**src/rtl/am_envelope_demod_if.sv**
```systemverilog
// Streaming bus for the AM envelope demodulator: carrier samples in, audio samples out.
// The master side drives samples and sink readiness; the slave side is the demodulator.
interface am_envelope_demod_if #(
  parameter int unsigned DW = 16
) ();
  logic          in_valid;
  logic [DW-1:0] in_data;
  logic          out_valid;
  logic          out_ready;
  logic [DW-1:0] out_data;

  modport master (
    output in_valid,
    output in_data,
    output out_ready,
    input  out_valid,
    input  out_data
  );

  modport slave (
    input  in_valid,
    input  in_data,
    input  out_ready,
    output out_valid,
    output out_data
  );
endinterface

```
**src/rtl/am_envelope_demod.sv**
```systemverilog
// AM envelope demodulator: saturating rectifier, integrate-and-dump over 2^LOG2_DEC samples,
// leaky DC tracker removing the carrier level, and a single-entry valid/ready output register.
module am_envelope_demod #(
  parameter int unsigned DW       = 16,
  parameter int unsigned LOG2_DEC = 4,
  parameter int unsigned DC_SHIFT = 4
) (
  input  logic                 clk,
  input  logic                 rst_n,
  input  logic                 clear,
  am_envelope_demod_if.slave   bus,
  output logic                 overflow,
  output logic                 locked
);

  localparam int unsigned MW = DW - 1;
  localparam int unsigned AW = MW + LOG2_DEC;
  localparam int unsigned CW = MW + DC_SHIFT;
  localparam logic [LOG2_DEC-1:0] CntLast = '1;

  typedef enum logic [0:0] {StInit, StRun} state_e;

  state_e              state_q, state_d;
  logic [AW-1:0]       acc_q, acc_d;
  logic [LOG2_DEC-1:0] cnt_q, cnt_d;
  logic [MW-1:0]       env_q, env_d;
  logic                env_v_q, env_v_d;
  logic [CW-1:0]       dc_full_q, dc_full_d;
  logic                out_valid_q, out_valid_d;
  logic [DW-1:0]       out_data_q, out_data_d;
  logic                overflow_q, overflow_d;

  logic [MW-1:0] mag;
  logic [AW-1:0] sum;
  logic [MW-1:0] dc_int;
  logic [DW-1:0] result;
  logic          res_v;

  // Negate only the magnitude bits; the most negative code saturates to full scale.
  always_comb begin
    if (!bus.in_data[DW-1]) begin
      mag = bus.in_data[MW-1:0];
    end else if (bus.in_data[MW-1:0] == '0) begin
      mag = '1;
    end else begin
      mag = ~bus.in_data[MW-1:0] + 1'b1;
    end
  end

  assign sum = acc_q + AW'(mag);

  always_comb begin
    acc_d   = acc_q;
    cnt_d   = cnt_q;
    env_d   = env_q;
    env_v_d = 1'b0;
    if (bus.in_valid) begin
      if (cnt_q == CntLast) begin
        acc_d   = '0;
        cnt_d   = '0;
        env_d   = sum[AW-1:LOG2_DEC];
        env_v_d = 1'b1;
      end else begin
        acc_d = sum;
        cnt_d = cnt_q + 1'b1;
      end
    end
  end

  assign dc_int = dc_full_q[CW-1:DC_SHIFT];
  // Both operands are non-negative and below 2^(DW-1), so the difference fits in DW bits.
  assign result = {1'b0, env_q} - {1'b0, dc_int};

  always_comb begin
    state_d   = state_q;
    dc_full_d = dc_full_q;
    res_v     = 1'b0;
    unique case (state_q)
      StInit: begin
        if (env_v_q) begin
          dc_full_d = CW'(env_q) << DC_SHIFT;
          state_d   = StRun;
        end
      end
      StRun: begin
        if (env_v_q) begin
          res_v     = 1'b1;
          dc_full_d = dc_full_q + CW'(env_q) - CW'(dc_int);
        end
      end
      default: state_d = StInit;
    endcase
  end

  always_comb begin
    out_valid_d = out_valid_q;
    out_data_d  = out_data_q;
    overflow_d  = overflow_q;
    if (res_v) begin
      if (!out_valid_q || bus.out_ready) begin
        out_valid_d = 1'b1;
        out_data_d  = result;
      end else begin
        overflow_d = 1'b1;
      end
    end else if (out_valid_q && bus.out_ready) begin
      out_valid_d = 1'b0;
    end
  end

  always_ff @(posedge clk or negedge rst_n) begin
    if (!rst_n) begin
      state_q     <= StInit;
      acc_q       <= '0;
      cnt_q       <= '0;
      env_q       <= '0;
      env_v_q     <= 1'b0;
      dc_full_q   <= '0;
      out_valid_q <= 1'b0;
      out_data_q  <= '0;
      overflow_q  <= 1'b0;
    end else if (clear) begin
      state_q     <= StInit;
      acc_q       <= '0;
      cnt_q       <= '0;
      env_q       <= '0;
      env_v_q     <= 1'b0;
      dc_full_q   <= '0;
      out_valid_q <= 1'b0;
      out_data_q  <= '0;
      overflow_q  <= 1'b0;
    end else begin
      state_q     <= state_d;
      acc_q       <= acc_d;
      cnt_q       <= cnt_d;
      env_q       <= env_d;
      env_v_q     <= env_v_d;
      dc_full_q   <= dc_full_d;
      out_valid_q <= out_valid_d;
      out_data_q  <= out_data_d;
      overflow_q  <= overflow_d;
    end
  end

  assign bus.out_valid = out_valid_q;
  assign bus.out_data  = out_data_q;
  assign overflow      = overflow_q;
  assign locked        = (state_q == StRun);

endmodule
```
**src/flat_wrapper.sv**
```systemverilog
// flat-port wrapper written by rule: the top's interface ports become plain ports
module am_envelope_demod_flat 
#(
  parameter int unsigned DW       = 16,
  parameter int unsigned LOG2_DEC = 4,
  parameter int unsigned DC_SHIFT = 4
)
  (clk, rst_n, clear, overflow, locked, bus_in_valid, bus_in_data, bus_out_ready, bus_out_valid, bus_out_data);
  am_envelope_demod_if #(.DW(DW)) bus_i ();
  input  logic clk;
  input  logic rst_n;
  input  logic clear;
  output logic overflow;
  output logic locked;
  input wire logic [$bits(bus_i.in_valid)-1:0] bus_in_valid;
  input wire logic [$bits(bus_i.in_data)-1:0] bus_in_data;
  input wire logic [$bits(bus_i.out_ready)-1:0] bus_out_ready;
  output wire logic [$bits(bus_i.out_valid)-1:0] bus_out_valid;
  output wire logic [$bits(bus_i.out_data)-1:0] bus_out_data;
  assign bus_i.in_valid = bus_in_valid;
  assign bus_i.in_data = bus_in_data;
  assign bus_i.out_ready = bus_out_ready;
  assign bus_out_valid = bus_i.out_valid;
  assign bus_out_data = bus_i.out_data;
  am_envelope_demod #(.DW(DW), .LOG2_DEC(LOG2_DEC), .DC_SHIFT(DC_SHIFT)) u_core (.clk(clk), .rst_n(rst_n), .clear(clear), .bus(bus_i), .overflow(overflow), .locked(locked));
endmodule
```
**config.mk**
```make
export PLATFORM = ihp-sg13g2
export DESIGN_NAME = am_envelope_demod_flat
export DESIGN_NICKNAME = d
export VERILOG_FILES = /design/src/rtl/am_envelope_demod_if.sv /design/src/rtl/am_envelope_demod.sv /design/src/flat_wrapper.sv
export SDC_FILE = /design/constraint.sdc
export NUM_CORES = 1
export LEC_CHECK = 0
export BUFFER_PORTS_ARGS = -buffer_cell sg13g2_buf_4
export CORE_UTILIZATION = 65
export DETAILED_ROUTE_END_ITERATION = 12
export PLACE_DENSITY = 0.85
export SLEW_MARGIN = 20
export SYNTH_ARGS = -nofsm -noshare
export SYNTH_HDL_FRONTEND = slang
export SYNTH_SLANG_ARGS = --single-unit
```
**constraint.sdc**
```tcl
create_clock -name clk -period 7.3 [get_ports clk]
set_input_delay 2.19 -clock clk [delete_from_list [all_inputs] [get_ports clk]]
set_output_delay 2.19 -clock clk [all_outputs]
set_load 0.02 [all_outputs]
```
**ihp-sg13g2_excerpts/config.mk**
```make
# Some lines of ihp-sg13g2/config.mk
# A value set with ?= is a default, which the design's own settings replace.
export DONT_USE_CELLS += \
sg13g2_lgcp_1 \
sg13g2_sighold \
sg13g2_slgcp_1 \
sg13g2_dfrbp_2
export CORE_MARGIN ?= 17.5
export PLACE_DENSITY ?= 0.65
export MIN_ROUTING_LAYER    ?= Metal2
export MAX_ROUTING_LAYER    ?= Metal5
```
**ihp-sg13g2_excerpts/tech.lef**
```lef
# Some lines of ihp-sg13g2/lef/sg13g2_tech.lef
LAYER Metal2
  TYPE ROUTING ;
  DIRECTION VERTICAL ;
  PITCH 0.48 ;
  WIDTH 0.20 ;
END Metal2
LAYER Metal3
  TYPE ROUTING ;
  DIRECTION HORIZONTAL ;
  PITCH 0.42 ;
  WIDTH 0.20 ;
END Metal3
LAYER Metal4
  TYPE ROUTING ;
  DIRECTION VERTICAL ;
  PITCH 0.48 ;
  WIDTH 0.20 ;
END Metal4
LAYER Metal5
  TYPE ROUTING ;
  DIRECTION HORIZONTAL ;
  PITCH 0.42 ;
  WIDTH 0.20 ;
END Metal5
# Some lines of ihp-sg13g2/lef/sg13g2_stdcell.lef
SITE CoreSite
  CLASS CORE ;
  SIZE 0.48 BY 3.78 ;
END CoreSite
```
**ihp-sg13g2_excerpts/setRC.tcl**
```tcl
# Some lines of ihp-sg13g2/setRC.tcl
# Resistance in kohm and capacitance in pF, per um of wire. Final timing uses extracted values instead.
set_layer_rc -layer Metal2 -resistance 2.53519E-03 -capacitance 1.69121E-04
set_layer_rc -layer Metal3 -resistance 1.54329E-03 -capacitance 1.82832E-04
set_layer_rc -layer Metal4 -resistance 6.31424E-04 -capacitance 1.66454E-04
set_layer_rc -layer Metal5 -resistance 6.84051E-04 -capacitance 8.57431E-05
set_wire_rc -signal -resistance 2.07259E-03 -capacitance 1.73072E-04
set_wire_rc -clock -resistance 2.48603E-03 -capacitance 1.44812E-04
```
**ihp-sg13g2_excerpts/cells.lib**
```liberty
/* An excerpt, not the whole library; the values are those that the flow read. Cells: for some kinds
   of gate, the type with the most instances after synthesis of the first run. It also covers part
   of the worst setup path after synthesis of the first run. Delay tables are given for some arcs of
   that path, cut to the rows and columns near its slews and loads. Of an arc's conditions, only
   those that set its delay on the path are kept. The other tables are samples, cut to their first
   index points. Other cells, attributes and tables are omitted. */
/* ihp-sg13g2/lib/sg13g2_stdcell_typ_1p20V_25C.lib */
library (sg13g2_stdcell_typ_1p20V_25C) {
  delay_model : table_lookup;
  capacitive_load_unit (1,pf);
  leakage_power_unit : "1pW";
  time_unit : "1ns";
  voltage_unit : "1V";
  input_threshold_pct_fall : 50;
  input_threshold_pct_rise : 50;
  nom_temperature : 25;
  nom_voltage : 1.2;
  output_threshold_pct_fall : 50;
  output_threshold_pct_rise : 50;
  slew_lower_threshold_pct_fall : 20;
  slew_lower_threshold_pct_rise : 20;
  slew_upper_threshold_pct_fall : 80;
  slew_upper_threshold_pct_rise : 80;
  operating_conditions (sg13g2_stdcell_typ_1p20V_25C) {
    process : 1;
    temperature : 25;
    voltage : 1.2;
  }
  power_lut_template (POWER_7x7ds1) {
    variable_1 : input_transition_time;
    variable_2 : total_output_net_capacitance;
  }
  lu_table_template (TIMING_DELAY_7x7ds1) {
    variable_1 : input_net_transition;
    variable_2 : total_output_net_capacitance;
  }
  cell (sg13g2_a21o_1) {
    area : 12.7008;
    pin (X) {
      direction : "output";
      function : "((A1*A2)+B1)";
      timing () {
        related_pin : "A1";
        timing_sense : positive_unate;
        timing_type : combinational;
        when : "!B1";
        cell_fall (TIMING_DELAY_7x7ds1) {
          index_1 ("0.0186, 0.0966, 0.174");
          index_2 ("0.001, 0.0234");
          values ( \
            "0.0920313, 0.15567", \
            "0.121914, 0.18623", \
            "0.142003, 0.208081" \
          );
        }
      }
    }
    pin (A1) {
      direction : "input";
      capacitance : 0.00271758;
    }
    pin (A2) {
      direction : "input";
      capacitance : 0.00280734;
    }
    pin (B1) {
      direction : "input";
      capacitance : 0.00263163;
    }
  }
  cell (sg13g2_and2_1) {
    area : 9.072;
    pin (X) {
      direction : "output";
      function : "(A*B)";
      timing () {
        related_pin : "A";
        timing_sense : positive_unate;
        timing_type : combinational;
        cell_rise (TIMING_DELAY_7x7ds1) {
          index_1 ("0.0186, 0.0966, 0.174, 0.3294");
          index_2 ("0.001, 0.0234, 0.039");
          values ( \
            "0.0662975, 0.135082, 0.178785", \
            "0.0984872, 0.168245, 0.211872", \
            "0.119611, 0.190195, 0.234048", \
            "0.149466, 0.222967, 0.266575" \
          );
        }
      }
    }
    pin (A) {
      direction : "input";
      capacitance : 0.00254256;
    }
    pin (B) {
      direction : "input";
      capacitance : 0.00253612;
    }
  }
  cell (sg13g2_buf_8) {
    area : 23.5872;
    pin (X) {
      direction : "output";
      function : "A";
      timing () {
        related_pin : "A";
        timing_sense : positive_unate;
        timing_type : combinational;
        cell_fall (TIMING_DELAY_7x7ds1) {
          index_1 ("0.0186, 0.0966, 0.174");
          index_2 ("0.001, 0.1872");
          values ( \
            "0.0630408, 0.128584", \
            "0.100198, 0.166951", \
            "0.124937, 0.193854" \
          );
        }
      }
    }
    pin (A) {
      direction : "input";
      capacitance : 0.00856578;
    }
  }
  cell (sg13g2_nand2_1) {
    area : 7.2576;
    cell_leakage_power : 81.2456;
    pin (Y) {
      direction : "output";
      function : "!(A*B)";
    }
    pin (A) {
      direction : "input";
      capacitance : 0.00288593;
    }
    pin (B) {
      direction : "input";
      capacitance : 0.00297812;
    }
  }
  cell (sg13g2_nor2_1) {
    area : 7.2576;
    cell_leakage_power : 82.9235;
    pin (Y) {
      direction : "output";
      function : "!(A+B)";
      internal_power () {
        related_pin : "B";
        rise_power (POWER_7x7ds1) {
          index_1 ("0.0186, 0.0966");
          index_2 ("0.001, 0.0234, 0.039");
          values ( \
            "0.00214703, 0.00254861, 0.00255102", \
            "0.00206685, 0.00230515, 0.00233929" \
          );
        }
      }
    }
    pin (A) {
      direction : "input";
      capacitance : 0.00304068;
    }
    pin (B) {
      direction : "input";
      capacitance : 0.00291906;
    }
  }
  cell (sg13g2_o21ai_1) {
    area : 9.072;
    cell_leakage_power : 126.64;
    pin (Y) {
      direction : "output";
      function : "!((A1+A2)*B1)";
      timing () {
        related_pin : "A2";
        timing_sense : negative_unate;
        timing_type : combinational;
        cell_rise (TIMING_DELAY_7x7ds1) {
          index_1 ("0.0186, 0.0966");
          index_2 ("0.001, 0.0234, 0.039");
          values ( \
            "0.0584838, 0.216364, 0.323736", \
            "0.0878974, 0.251992, 0.359716" \
          );
        }
      }
      internal_power () {
        related_pin : "B1";
        rise_power (POWER_7x7ds1) {
          index_1 ("0.0186, 0.0966, 0.174");
          index_2 ("0.001, 0.0234");
          values ( \
            "0.00172614, 0.00224959", \
            "0.00156982, 0.00200902", \
            "0.00172095, 0.00186158" \
          );
        }
      }
    }
    pin (A1) {
      direction : "input";
      capacitance : 0.00337155;
    }
    pin (A2) {
      direction : "input";
      capacitance : 0.0033406;
    }
    pin (B1) {
      direction : "input";
      capacitance : 0.00320963;
    }
  }
  cell (sg13g2_or2_1) {
    area : 9.072;
    pin (X) {
      direction : "output";
      function : "(A+B)";
      timing () {
        related_pin : "B";
        timing_sense : positive_unate;
        timing_type : combinational;
        cell_fall (TIMING_DELAY_7x7ds1) {
          index_1 ("0.0186, 0.0966");
          index_2 ("0.001, 0.0234");
          values ( \
            "0.0860163, 0.150795", \
            "0.117977, 0.183621" \
          );
        }
      }
    }
    pin (A) {
      direction : "input";
      capacitance : 0.00246875;
    }
    pin (B) {
      direction : "input";
      capacitance : 0.00229712;
    }
  }
}
```
---- After elaboration in Yosys (flattened, before gate mapping) ----
Index checks and enable logic that the tools add are counted.
storage, ports and cells
  bits of input ports ..................... 21
  output and inout port bits .............. 19
  bits in registers ....................... 77
cells by class
  equal/unequal tests ..................... 5
  reduce and logical (&&, ||, !) cells .... 14
  bitwise gates (word level) .............. 2
  mux-type cells .......................... 32
  add/subtract/negate cells ............... 6
operators by type and width
  operator                 number
  $mux W19                 6
  $mux W15                 5
  $mux W16                 3
  $add A19 B15 Y19         2
  $pmux W19 S2             1
  $sub A19 B15 Y19         1
  $sub A15 B15 Y16         1
  $add A15 B1 Y15 const B  1
  $logic_not A15 Y1        1
  $not A15 Y15             1
  $mux W1                  14
  $mux W4                  3
  $reduce_and A2 Y1        5
  $reduce_bool A2 Y1       4
  $ne A3 B3 Y1 const B     2
  $add A4 B1 Y4 const B    1
  $eq A4 B4 Y1 const B     1
  $ne A3 B2 Y1 const B     1
  $reduce_bool A3 Y1       1
  $ne A2 B2 Y1 const B     1
  $logic_and A1 B1 Y1      1
  $logic_not A1 Y1         1
  $logic_or A1 B1 Y1       1
  $not A1 Y1               1

---- Logic depth before layout (Yosys ltp) ----
Gate-level depths: netlist of the first run.
  word-level depth ........................ 8
  depth in mapped cells ................... 18
  mapped depth without buffers ............ 14

---- Least setup slack after synthesis of the first run ----
No wires, ideal clock.
  path type ............................... input to register
  start ................................... input bus_in_data[0]
  end ..................................... register u_core.acc_q[17]
  stages on the path ...................... 18
  path buffers ............................ 4
  setup time .............................. 0.121 ns
  data arrival time ....................... 4.322 ns
  setup slack ............................. 2.857 ns
  cell sequence ........................... buf_8 nor4_2 and2_1 and2_1 buf_2 nand3_1 buf_4 a21o_1 a221oi_1 and4_1 nor3_1 o21ai_1 and3_2 a221oi_1 buf_2 or2_1 and4_1 or3_1
between the ends
  longest elaborated chain between the ends .. 8
  elaborated cells between the ends (all ways) .. 9
RTL lines
  what                  RTL line                  text
  start, declared       flat_wrapper.sv:16        input wire logic [$bits(bus_i.in_data)-1:0] bus_in_data;
  $not A15 Y15          am_envelope_demod.sv:46   mag = ~bus.in_data[MW-1:0] + 1'b1;
  $add A15 B1 Y15       am_envelope_demod.sv:46
  $mux W15              am_envelope_demod.sv:43   end else if (bus.in_data[MW-1:0] == '0) begin
  $mux W15 (*)          am_envelope_demod.sv:41   if (!bus.in_data[DW-1]) begin
  $add A19 B15 Y19 (*)  am_envelope_demod.sv:50   assign sum = acc_q + AW'(mag);
  $mux W19 (*)          am_envelope_demod.sv:58   if (cnt_q == CntLast) begin
  $mux W19 (*)          am_envelope_demod.sv:57   if (bus.in_valid) begin
  $mux W19 (*)          am_envelope_demod.sv:122  end else if (clear) begin
  end signal, assigned  am_envelope_demod.sv:114  acc_q <= '0;
  end signal, assigned  am_envelope_demod.sv:124  acc_q <= '0;
  end signal, assigned  am_envelope_demod.sv:134  acc_q <= acc_d;
  end, declared         am_envelope_demod.sv:24   logic [AW-1:0] acc_q, acc_d;
Every way passes the cells marked *; elsewhere a longest branch is shown, timed or not. The select of a mux whose other input is x is not followed.
A chain may end at the register's enable or synchronous reset.

---- Worst setup path in the final report of the first run ----
  start ................................... input bus_in_data[1]
  end ..................................... register u_core.acc_q[17]
Same word-level chain as after synthesis.

---- Cells and area after synthesis of the first run, for the excerpt's cell types ----
instances and area
  cell type         number  total area (um2)
  nor2_1            128     929.0
  nand2_1           111     805.6
  o21ai_1           92      834.6
  and2_1            29      263.1
  a21o_1            28      355.6
  or2_1             17      154.2
  buf_8             15      353.8
  other types (33)  621     9646.1
  total             1041    13342.0

---- Cell delays on the worst setup path before layout of the first run ----
No wires, ideal clock.
start of the path
  path type ............................... input to register
  arrival at the input port ............... 2.1900 ns
arc by arc
  cell type  pins     edges         slew at the input (ns)  load (pF)  arc delay (ns)
  buf_8      A -> X   fall -> fall  0.0000                  0.0291     0.0640
  nor4_2     A -> Y   fall -> rise  0.0258                  0.0124     0.1823
  and2_1     A -> X   rise -> rise  0.1660                  0.0057     0.1321
  and2_1     B -> X   rise -> rise  0.0415                  0.0027     0.0851
  buf_2      A -> X   rise -> rise  0.0273                  0.0148     0.0814
  nand3_1    B -> Y   rise -> fall  0.0420                  0.0036     0.0768
  buf_4      A -> X   fall -> fall  0.0739                  0.0234     0.1047
  a21o_1     A1 -> X  fall -> fall  0.0343                  0.0030     0.1037
  a221oi_1   A1 -> Y  fall -> rise  0.0279                  0.0119     0.2079
  and4_1     C -> X   rise -> rise  0.2159                  0.0100     0.2292
  nor3_1     C -> Y   rise -> fall  0.0679                  0.0032     0.0449
  o21ai_1    A2 -> Y  fall -> rise  0.0330                  0.0053     0.0942
  and3_2     A -> X   rise -> rise  0.0900                  0.0117     0.1645
  a221oi_1   A1 -> Y  rise -> fall  0.0514                  0.0026     0.0737
  buf_2      A -> X   fall -> fall  0.0677                  0.0247     0.1162
  or2_1      B -> X   fall -> fall  0.0512                  0.0132     0.1347
  and4_1     D -> X   fall -> fall  0.0576                  0.0026     0.0997
  or3_1      A -> X   fall -> fall  0.0248                  0.0014     0.1365
end of the path
  data arrival time ....................... 4.3217 ns
  required time ........................... 7.1788 ns
  setup slack ............................. 2.8570 ns

==> reports/metrics.sh, run 1 <==
DRT-WIRELENGTH-PER-CELL_UM=23.3
CRITICAL_PATH.TOP_DELAY_FAMILY='compound AO/OA/AOI/OAI gates'
CRITICAL_PATH.CELL_CHAIN='buf_4 > nor4_2 > nand2_1 > a21o_1 > o21ai_1 > o21ai_1 > a21o_1 > a21o_1 > o21ai_1 > nand3_1 > a21o_1 > a221oi_1 > or2_1 > and4_1 > or3_1'
FINAL_HPWL_FROM_DETAILED_PLACEMENT_UM=19600
FIN_WORST_SKEW_NS=0.00408
CLOCK_TREE.HTREE_LEVEL_COUNT=4
DETAIL_ROUTE.WIRELENGTH_UM=25300
GRT_OVERFLOW=0
POST_SYNTH.CELL_AREA_AVG_UM2=12.8
POST-ROUTE-PERIOD-UTIL_PCT=64.9
SYNTH_TOP_CELL_AREA_SHARE_PCT=28.3
CRITICAL_PATH_PEAK_FANOUT=7
GROUTE.USAGE.OVERALL_PCT=10.9
SETUP.WORST_PATH.END_CLASS='register'
CRITPATHMOSTFREQUENTCELL='a21o_1'
DIE_AREA_UM2=31800
CTS.CLK_SLEW.WORST_PATHS_NS=0.03
CP_NUM_BUF_INV=1
SYNTHESIS.INSTANCES=1041
FINAL_NET_COUNT=1106
DRC=0
YOSYSTOPAREACELL='dfrbpq_1'
REGISTER_AREA_SHARE_AFTER_SYNTHESIS_PCT=28.3
CRITPATHKIND='input pin to register'
FILLERINSTANCES=1002
DP_SLACK_NS=2.34
NUMCTSBUFFERS=17
SLEW_VIOLATIONS=0
FLOORPLAN.TAPCELLS=0
CRITICAL_PATH_REQUIRED_NS=7.48
COMB_POWER_SHARE_PCT=15.9
FINAL.SETUP.WORST_SLACK_NS=2.56
TNS_NS=0
SYNTH_CELL_TYPE_COUNT=40
INITIAL_UTILIZATION_PCT=66.9
CTS_RESIZED=0
FIRST_GLOBAL_VIAS=6833
FINALWEIGHTEDCONGESTION=0.487
TRITONCTS='done'
POWER.SHARE.SEQUENTIAL_PCT=47.6
HOLD_VIOL_FINAL=0
POSTSYNTHNETCOUNT=1062
CLOCK_POWER_SHARE_PCT=36.5
NUMPORTBUFFERS=39
FIRSTDRTPASSITERS=5
ANTENNA_VIOLATIONS_BEFORE_REPAIR=0
P_SW_uW=273
GRT_START_MAX_NET_PINS=17
DIE_WIDTH_UM=178
CORE.ROWCOUNT=37
TIGHTESTPINTRANSITION_NS=0.490
P_PER_AREA_nW_PER_UM2=90.7
CTS_HOLD_BUF=0
GLOBAL_ROUTE_WIRE_LENGTH_BEFORE_REPAIR_UM=41500
SYNTH.FF_LATCH_COUNT=77
SYNTH_AREA_LEADERS='dfrbpq_1 (28%), nor2_1 (7.0%), o21ai_1 (6.3%), a21oi_1 (6.2%), xnor2_1 (6.1%)'
VIAS_AFTER_DETAILED_ROUTING=7296
PLACEMENT.CELL_AREA_UM2=13400
MAXCLOCKFREQUENCY_MHz=211
POST-ROUTE-CELL-AREA_UM2=14200
ANTENNA-DIODE-COUNT=0
WORSTSETUPSTARTPOINTTYPE='input pin'
DIE_Y_UM=178
YOSYS_WARNINGS=1
POST_CTS.REPAIR.SETUP_BUFFERS=0
LAYOUT_COMMONEST_CELL='nor2_1'
CTS_ROOT_BUFFER='buf_8'
DR.FIRST_ITER.DRC_COUNT=666
CP_DATA_ARRIVAL_TIME_NS=4.91
FIN_CRIT_NS=4.74
WORST_HOLD_SLACK_NS=0.285
VIOLATED_CHECKS='fanout limit'
AREA_DELTA_SYNTH_FINAL_PCT=6.08
RSZ_0062_RAISED_AFTER_GLOBAL_ROUTING='false'
TIMING.CRITICAL_PATH.SLOWEST_CELL_DELAY_NS=0.43
FP.COREAREA_UM2=19900
FANOUT_VIOLATIONS=1
DESIGN.PORTCOUNT=40
TIMING.FINAL.SETUP_VIOLATIONS=0
FINAL_ANTENNA_NET_COUNT=0
CLKSINKCOUNT=77
NUMBER_OF_BUFFERS_ON_THE_LONGEST_CLOCK_PATH=2
STATIC-LEAKAGE-POWER_uW=0.436
INSERTION_DELAY_NS=0.29
STATUS='finished, violations left'
CLASSIFICATION_OF_THE_WORST_SLACK_HOLD_PATH='register to register'
LAYOUT.CELLS.MOST_COMMON_LIST='nor2_1 (128), nand2_1 (111), o21ai_1 (92)'
SYN-CELL-AREA_UM2=13300
CP_SLOWEST_CELL='a221oi_1'
SLEW_HEADROOM_PCT=80.4
VDD.IR_DROP.WORST_mV=2.71
ROUTE.DETAILED.VIAS_PER_INST=6.72
SWITCHING_SHARE_PCT=21.2
MAXCAPVIOLCOUNT=0
CELL_INTERNAL_PWR_uW=1010
FINAL_LAYOUT_SIZE_SUFFIX_GT1_SHARE_PCT=6.63
[power groups by stage]
stage               registers (uW)  clock network (uW)  logic (uW)
finish                         611                 469         204
global route                   612                 488         225
CTS                            610                 473         202
detailed placement             615                   0         199
global placement               614                   0         196
floorplan                      603                   0         169
[cell families after synthesis]
kind of cell           Yosys count  share of synthesized area, %
AND/OR/NAND/NOR                467                          30.1
AO/OA/AOI/OAI                  266                          20.3
buffers and inverters          126                          9.45
XOR/XNOR                        91                          9.90
flip-flops                      77                          28.3
multiplexers                    14                          1.90
[through the flow]
step	power, uW	util [%]	cells
after floorplan	772	-	1041
after global placement	810	67.1	1066
after detailed placement	814	67.1	1066
after CTS	1290	71.0	1086
after global routing	1320	71.0	1086
final	1280	71.0	1086
[metal layers]
metal / GRT usage [%] / vias up / wire (um)
Metal5: 0 / - / 29
Metal4: 0.498 / 8 / 1900
Metal3: 15.7 / 320 / 10200
Metal2: 29.1 / 3280 / 13100
Metal1: - / 3688 / -
[worst paths after layout]
path	start	end	slack, ns	cells past startpoint
worst max-delay path	bus_in_data[1]	u_core.acc_q[17]$_DFFE_PN0P_	2.56	15
worst min-delay path	u_core.env_q[3]$_DFFE_PN0P_	u_core.env_q[3]$_DFFE_PN0P_	0.28	2
worst max register to register	u_core.env_q[2]$_DFFE_PN0P_	u_core.dc_full_q[17]$_DFFE_PN0P_	4.43	14
worst min register to register	u_core.env_q[3]$_DFFE_PN0P_	u_core.env_q[3]$_DFFE_PN0P_	0.28	2
max in group asynchronous	rst_n	u_core.bus.out_data[7]$_DFFE_PN0P_	4.05	6
min in group asynchronous	rst_n	u_core.env_q[12]$_DFFE_PN0P_	2.09	1
[layout make-up]
cell class | count | area (um2) | share of cell area [%]
flip-flops and latches | 77 | 3770 | 26.7
repair buffers | 111 | 1090 | 7.69
multi-input cells | 838 | 8310 | 58.7
clock buffers | 17 | 749 | 5.29
clock inverters | 3 | 16.3 | 0.115
inverters | 40 | 218 | 1.54
[synthesized netlist by cell type (all sizes together)]
| library cell | n |
|---|---|
| nor2 | 129 |
| nand2 | 112 |
| a21oi | 94 |
| o21ai | 92 |
| buf | 86 |
| dfrbpq | 77 |
| xnor2 | 56 |
| nor3 | 41 |
| inv | 40 |
| nor2b | 38 |
| xor2 | 35 |
| a21o | 29 |
| and2 | 29 |
| nand2b | 29 |
| a22oi | 28 |
| a221oi | 23 |
| nand3 | 20 |
| or2 | 18 |
| mux2 | 14 |
| nor4 | 13 |
| and3 | 12 |
| nand4 | 10 |
| or3 | 7 |
| nand3b | 4 |
| and4 | 3 |
| or4 | 2 |
[state kept, by name (all words and copies together), names as in the netlist]
register              count
u_core.cnt_q              4
u_core.env_v_q            1
u_core.env_q             15
u_core.acc_q             19
u_core.bus.out_valid      1
u_core.locked             1
u_core.dc_full_q         19
u_core.bus.out_data      16
u_core.overflow           1
[tightest hold or removal path: cells and delay by family, from the launching register on]
| family | cells | cell delay (ns) |
|---|---|---|
| compound gates | 1 | 0.04 |
| flops | 1 | 0.17 |
| simple gates | 1 | 0.04 |
No activity file was read; power rests on OpenSTA's default activity.
==> inputs of run 2 (changes only) <==
--- a/config.mk
+++ b/config.mk
@@ -6,9 +6,9 @@
 export NUM_CORES = 1
 export LEC_CHECK = 0
 export BUFFER_PORTS_ARGS = -buffer_cell sg13g2_buf_4
-export CORE_UTILIZATION = 65
+export CORE_UTILIZATION = 57
 export DETAILED_ROUTE_END_ITERATION = 12
-export PLACE_DENSITY = 0.85
+export PLACE_DENSITY = 0.79
 export SLEW_MARGIN = 20
 export SYNTH_ARGS = -nofsm -noshare
 export SYNTH_HDL_FRONTEND = slang
==> constraint.sdc (replaced) <==
create_clock -name clk -period 4.08 [get_ports clk]
set_input_delay 1.224 -clock clk [delete_from_list [all_inputs] [get_ports clk]]
set_output_delay 1.224 -clock clk [all_outputs]
set_load 0.02 [all_outputs]
==> run 2 against run 1 <==
Largest cell class unchanged. Non-clock buffer count rose by 7. Combinational power grew 80%. Routed wire length grew 0.91%. Clock power up 79%. The run still ends with fanout limit unresolved. Critical endpoint is now u_core.env_q[14]$_DFFE_PN0P_.
==> reports/metrics.sh, run 2 (synthesis results as in run 1) <==
STATUS='finished, violations left'
VIOLATED_CHECKS='fanout limit'
INSERTION_DELAY_NS=0.30  # about the same
CRITICAL_PATH_REQUIRED_NS=4.24  # -3.24 ns
DIE_AREA_UM2=35300  # +11%
CP_DATA_ARRIVAL_TIME_NS=3.64  # -1.27 ns
DIE_WIDTH_UM=188  # +5.5%
HOLD_VIOL_FINAL=0  # unchanged
SLEW_HEADROOM_PCT=86.0  # +5.6 points
CP_SLOWEST_CELL='nor4_2'
CTS_ROOT_BUFFER='buf_8'
ROUTE.DETAILED.VIAS_PER_INST=6.50  # -3.3%
FLOORPLAN.TAPCELLS=0  # unchanged
CLKSINKCOUNT=77  # unchanged
RR_WORST_DEPTH=14  # unchanged
TRITONCTS='done'
CLOCK_TREE.HTREE_LEVEL_COUNT=4  # unchanged
FIRST_GLOBAL_VIAS=6989  # +2.3%
GLOBAL_ROUTE_WIRE_LENGTH_BEFORE_REPAIR_UM=41800  # +0.73%
POST-ROUTE-PERIOD-UTIL_PCT=85.3
WIRE_LENGTH_ON_METAL2_UM=13800  # +5.0%
FINALWEIGHTEDCONGESTION=0.472  # -3.2%
CORE.ROWCOUNT=40  # +8.1%
METAL4_WL_POST_DR_UM=961  # -49%
ANTENNA_VIOLATIONS_BEFORE_REPAIR=0  # unchanged
MAXCAPVIOLCOUNT=0  # unchanged
MAXCLOCKFREQUENCY_MHz=287
CRITICAL_PATH_PEAK_FANOUT=6  # -1
VDD.IR_DROP.WORST_mV=1.98  # -27%
FP.COREAREA_UM2=23100  # +16%
CTS_RESIZED=0  # unchanged
DESIGN.PORTCOUNT=40  # unchanged
CTS.CLK_SLEW.WORST_PATHS_NS=0.03  # about the same
DRC=0  # unchanged
TIMING.FINAL.SETUP_VIOLATIONS=0  # unchanged
WORSTSETUPSTARTPOINTTYPE='input pin'
INSTANCE_COUNT_ALONG_THE_MOST_CRITICAL_HOLD_PATH=2  # unchanged
SLEW_VIOLATIONS=0  # unchanged
LAYOUT_COMMONEST_CELL='nor2_1'
FINAL_HPWL_FROM_DETAILED_PLACEMENT_UM=20200  # +3.0%
FANOUT_VIOLATIONS=1  # unchanged
CLASSIFICATION_OF_THE_WORST_SLACK_HOLD_PATH='register to register'
DIE_Y_UM=188  # +5.5%
POST_CTS.REPAIR.SETUP_BUFFERS=0  # unchanged
FIRSTDRTPASSITERS=5  # unchanged
POST-ROUTE-CELL-AREA_UM2=14200  # +0.36%
DETAIL_ROUTE.WIRELENGTH_UM=25500  # +0.91%
FINAL_LAYOUT_SIZE_SUFFIX_GT1_SHARE_PCT=6.59  # -0.042 points
AREA_DELTA_SYNTH_FINAL_PCT=6.46
CTS_HOLD_BUF=0  # unchanged
CRITPATHKIND='input pin to register'
CRITICAL_PATH.CELL_CHAIN='buf_4 > nor4_2 > nand2_1 > a21o_1 > o21ai_1 > o21ai_1 > a21o_1 > a21o_1 > o21ai_1 > nand3_1 > a21o_1 > a221oi_1 > buf_1 > nor3_2 > xnor2_1 > o21ai_1'
METAL3ROUTEDLENGTH_UM=10700  # +5.3%
INITIAL_UTILIZATION_PCT=57.8  # -9.1 points
DRT-WIRELENGTH-PER-CELL_UM=23.3  # +0.26%
NUMCTSBUFFERS=17  # unchanged
PLACEMENT.CELL_AREA_UM2=13400  # +0.38%
NUMBER_OF_BUFFERS_ON_THE_LONGEST_CLOCK_PATH=2  # unchanged
FINAL_INSTANCE_COUNT_WITHOUT_FILLER_CELLS=1093  # +0.64%
DPL.CELL_COUNT=1073  # +0.66%
TIGHTESTPINTRANSITION_NS=0.351  # -0.140 ns
TNS_NS=0  # unchanged
GROUTE.USAGE.OVERALL_PCT=9.69  # -1.3 points
FINAL_ANTENNA_NET_COUNT=0  # unchanged
VIAS_AFTER_DETAILED_ROUTING=7101  # -2.7%
GRT_OVERFLOW=0  # unchanged
SETUP.WORST_PATH.END_CLASS='register'
ANTENNA-DIODE-COUNT=0  # unchanged
GRT_START_MAX_NET_PINS=17  # unchanged
DR.FIRST_ITER.DRC_COUNT=445  # -33%
FIN_CRIT_NS=3.48
TIMING.CRITICAL_PATH.SLOWEST_CELL_DELAY_NS=0.27  # -0.16 ns
FINAL_NET_COUNT=1113  # +0.63%
POST_LAYOUT_POWER_uW=2300  # +79%
FILLERINSTANCES=1273  # +27%
FIN_WORST_SKEW_NS=0.00664  # +0.00257 ns
STATIC-LEAKAGE-POWER_uW=0.622  # +43%
LAYOUT.CELLS.MOST_COMMON_LIST='nor2_1 (128), nand2_1 (111), o21ai_1 (92)'
RSZ_0062_RAISED_AFTER_GLOBAL_ROUTING='false'
P_PER_AREA_nW_PER_UM2=162  # +79%
NUMPORTBUFFERS=39  # unchanged
run 2: final timing paths:
path	end	start	slack, ns
min	u_core.overflow$_DFFE_PN0P_	u_core.overflow$_DFFE_PN0P_	0.28
max	u_core.env_q[14]$_DFFE_PN0P_	bus_in_data[1]	0.60
min reg2reg	u_core.overflow$_DFFE_PN0P_	u_core.overflow$_DFFE_PN0P_	0.28
min in group asynchronous	u_core.overflow$_DFFE_PN0P_	rst_n	1.11
max reg2reg	u_core.dc_full_q[16]$_DFFE_PN0P_	u_core.dc_full_q[9]$_DFFE_PN0P_	1.22
max in group asynchronous	u_core.env_q[2]$_DFFE_PN0P_	rst_n	2.11
run 2: layout make-up:
type | count | area, um2 | share of cell area [%]
clock buffer | 17 | 749 | 5.28
multi-input combinational | 838 | 8310 | 58.5
inverter | 40 | 218 | 1.53
sequential | 77 | 3770 | 26.6
timing repair buffer | 118 | 1140 | 8.02
clock inverter | 3 | 16.3 | 0.115
run 2: worst max-delay path: cells and delay by family:
kind,cells,cell delay [ns]
AOI/OAI and AO/OA,9,1.39
and+or+nand+nor,4,0.65
buffers and inverters,2,0.27
xor gates and xnor gates,1,0.10
run 2: per-layer routing:
metal   track usage (%)  share of wire [%]
Metal2             25.2                 54
Metal4            0.176                3.8
Metal3             14.6                 42
Metal5                0                  0
run 2: power by group:
group,total [uW],switching [uW],internal [uW]
sequential,1090,30.8,1060
clock,840,251,588
combinational,367,209,158
run 2: stage by stage:
step / util (%) / setup slack (ns) / hold WS (ns)
finish: 61.5 / 0.602 / 0.282
global route: 61.5 / 0.338 / 0.307
CTS: 61.5 / 0.650 / 0.285
detailed placement: 58.2 / 0.320 / 0.276
global placement: 58.2 / 0.429 / 0.278
floorplan: - / 0.603 / 0.288
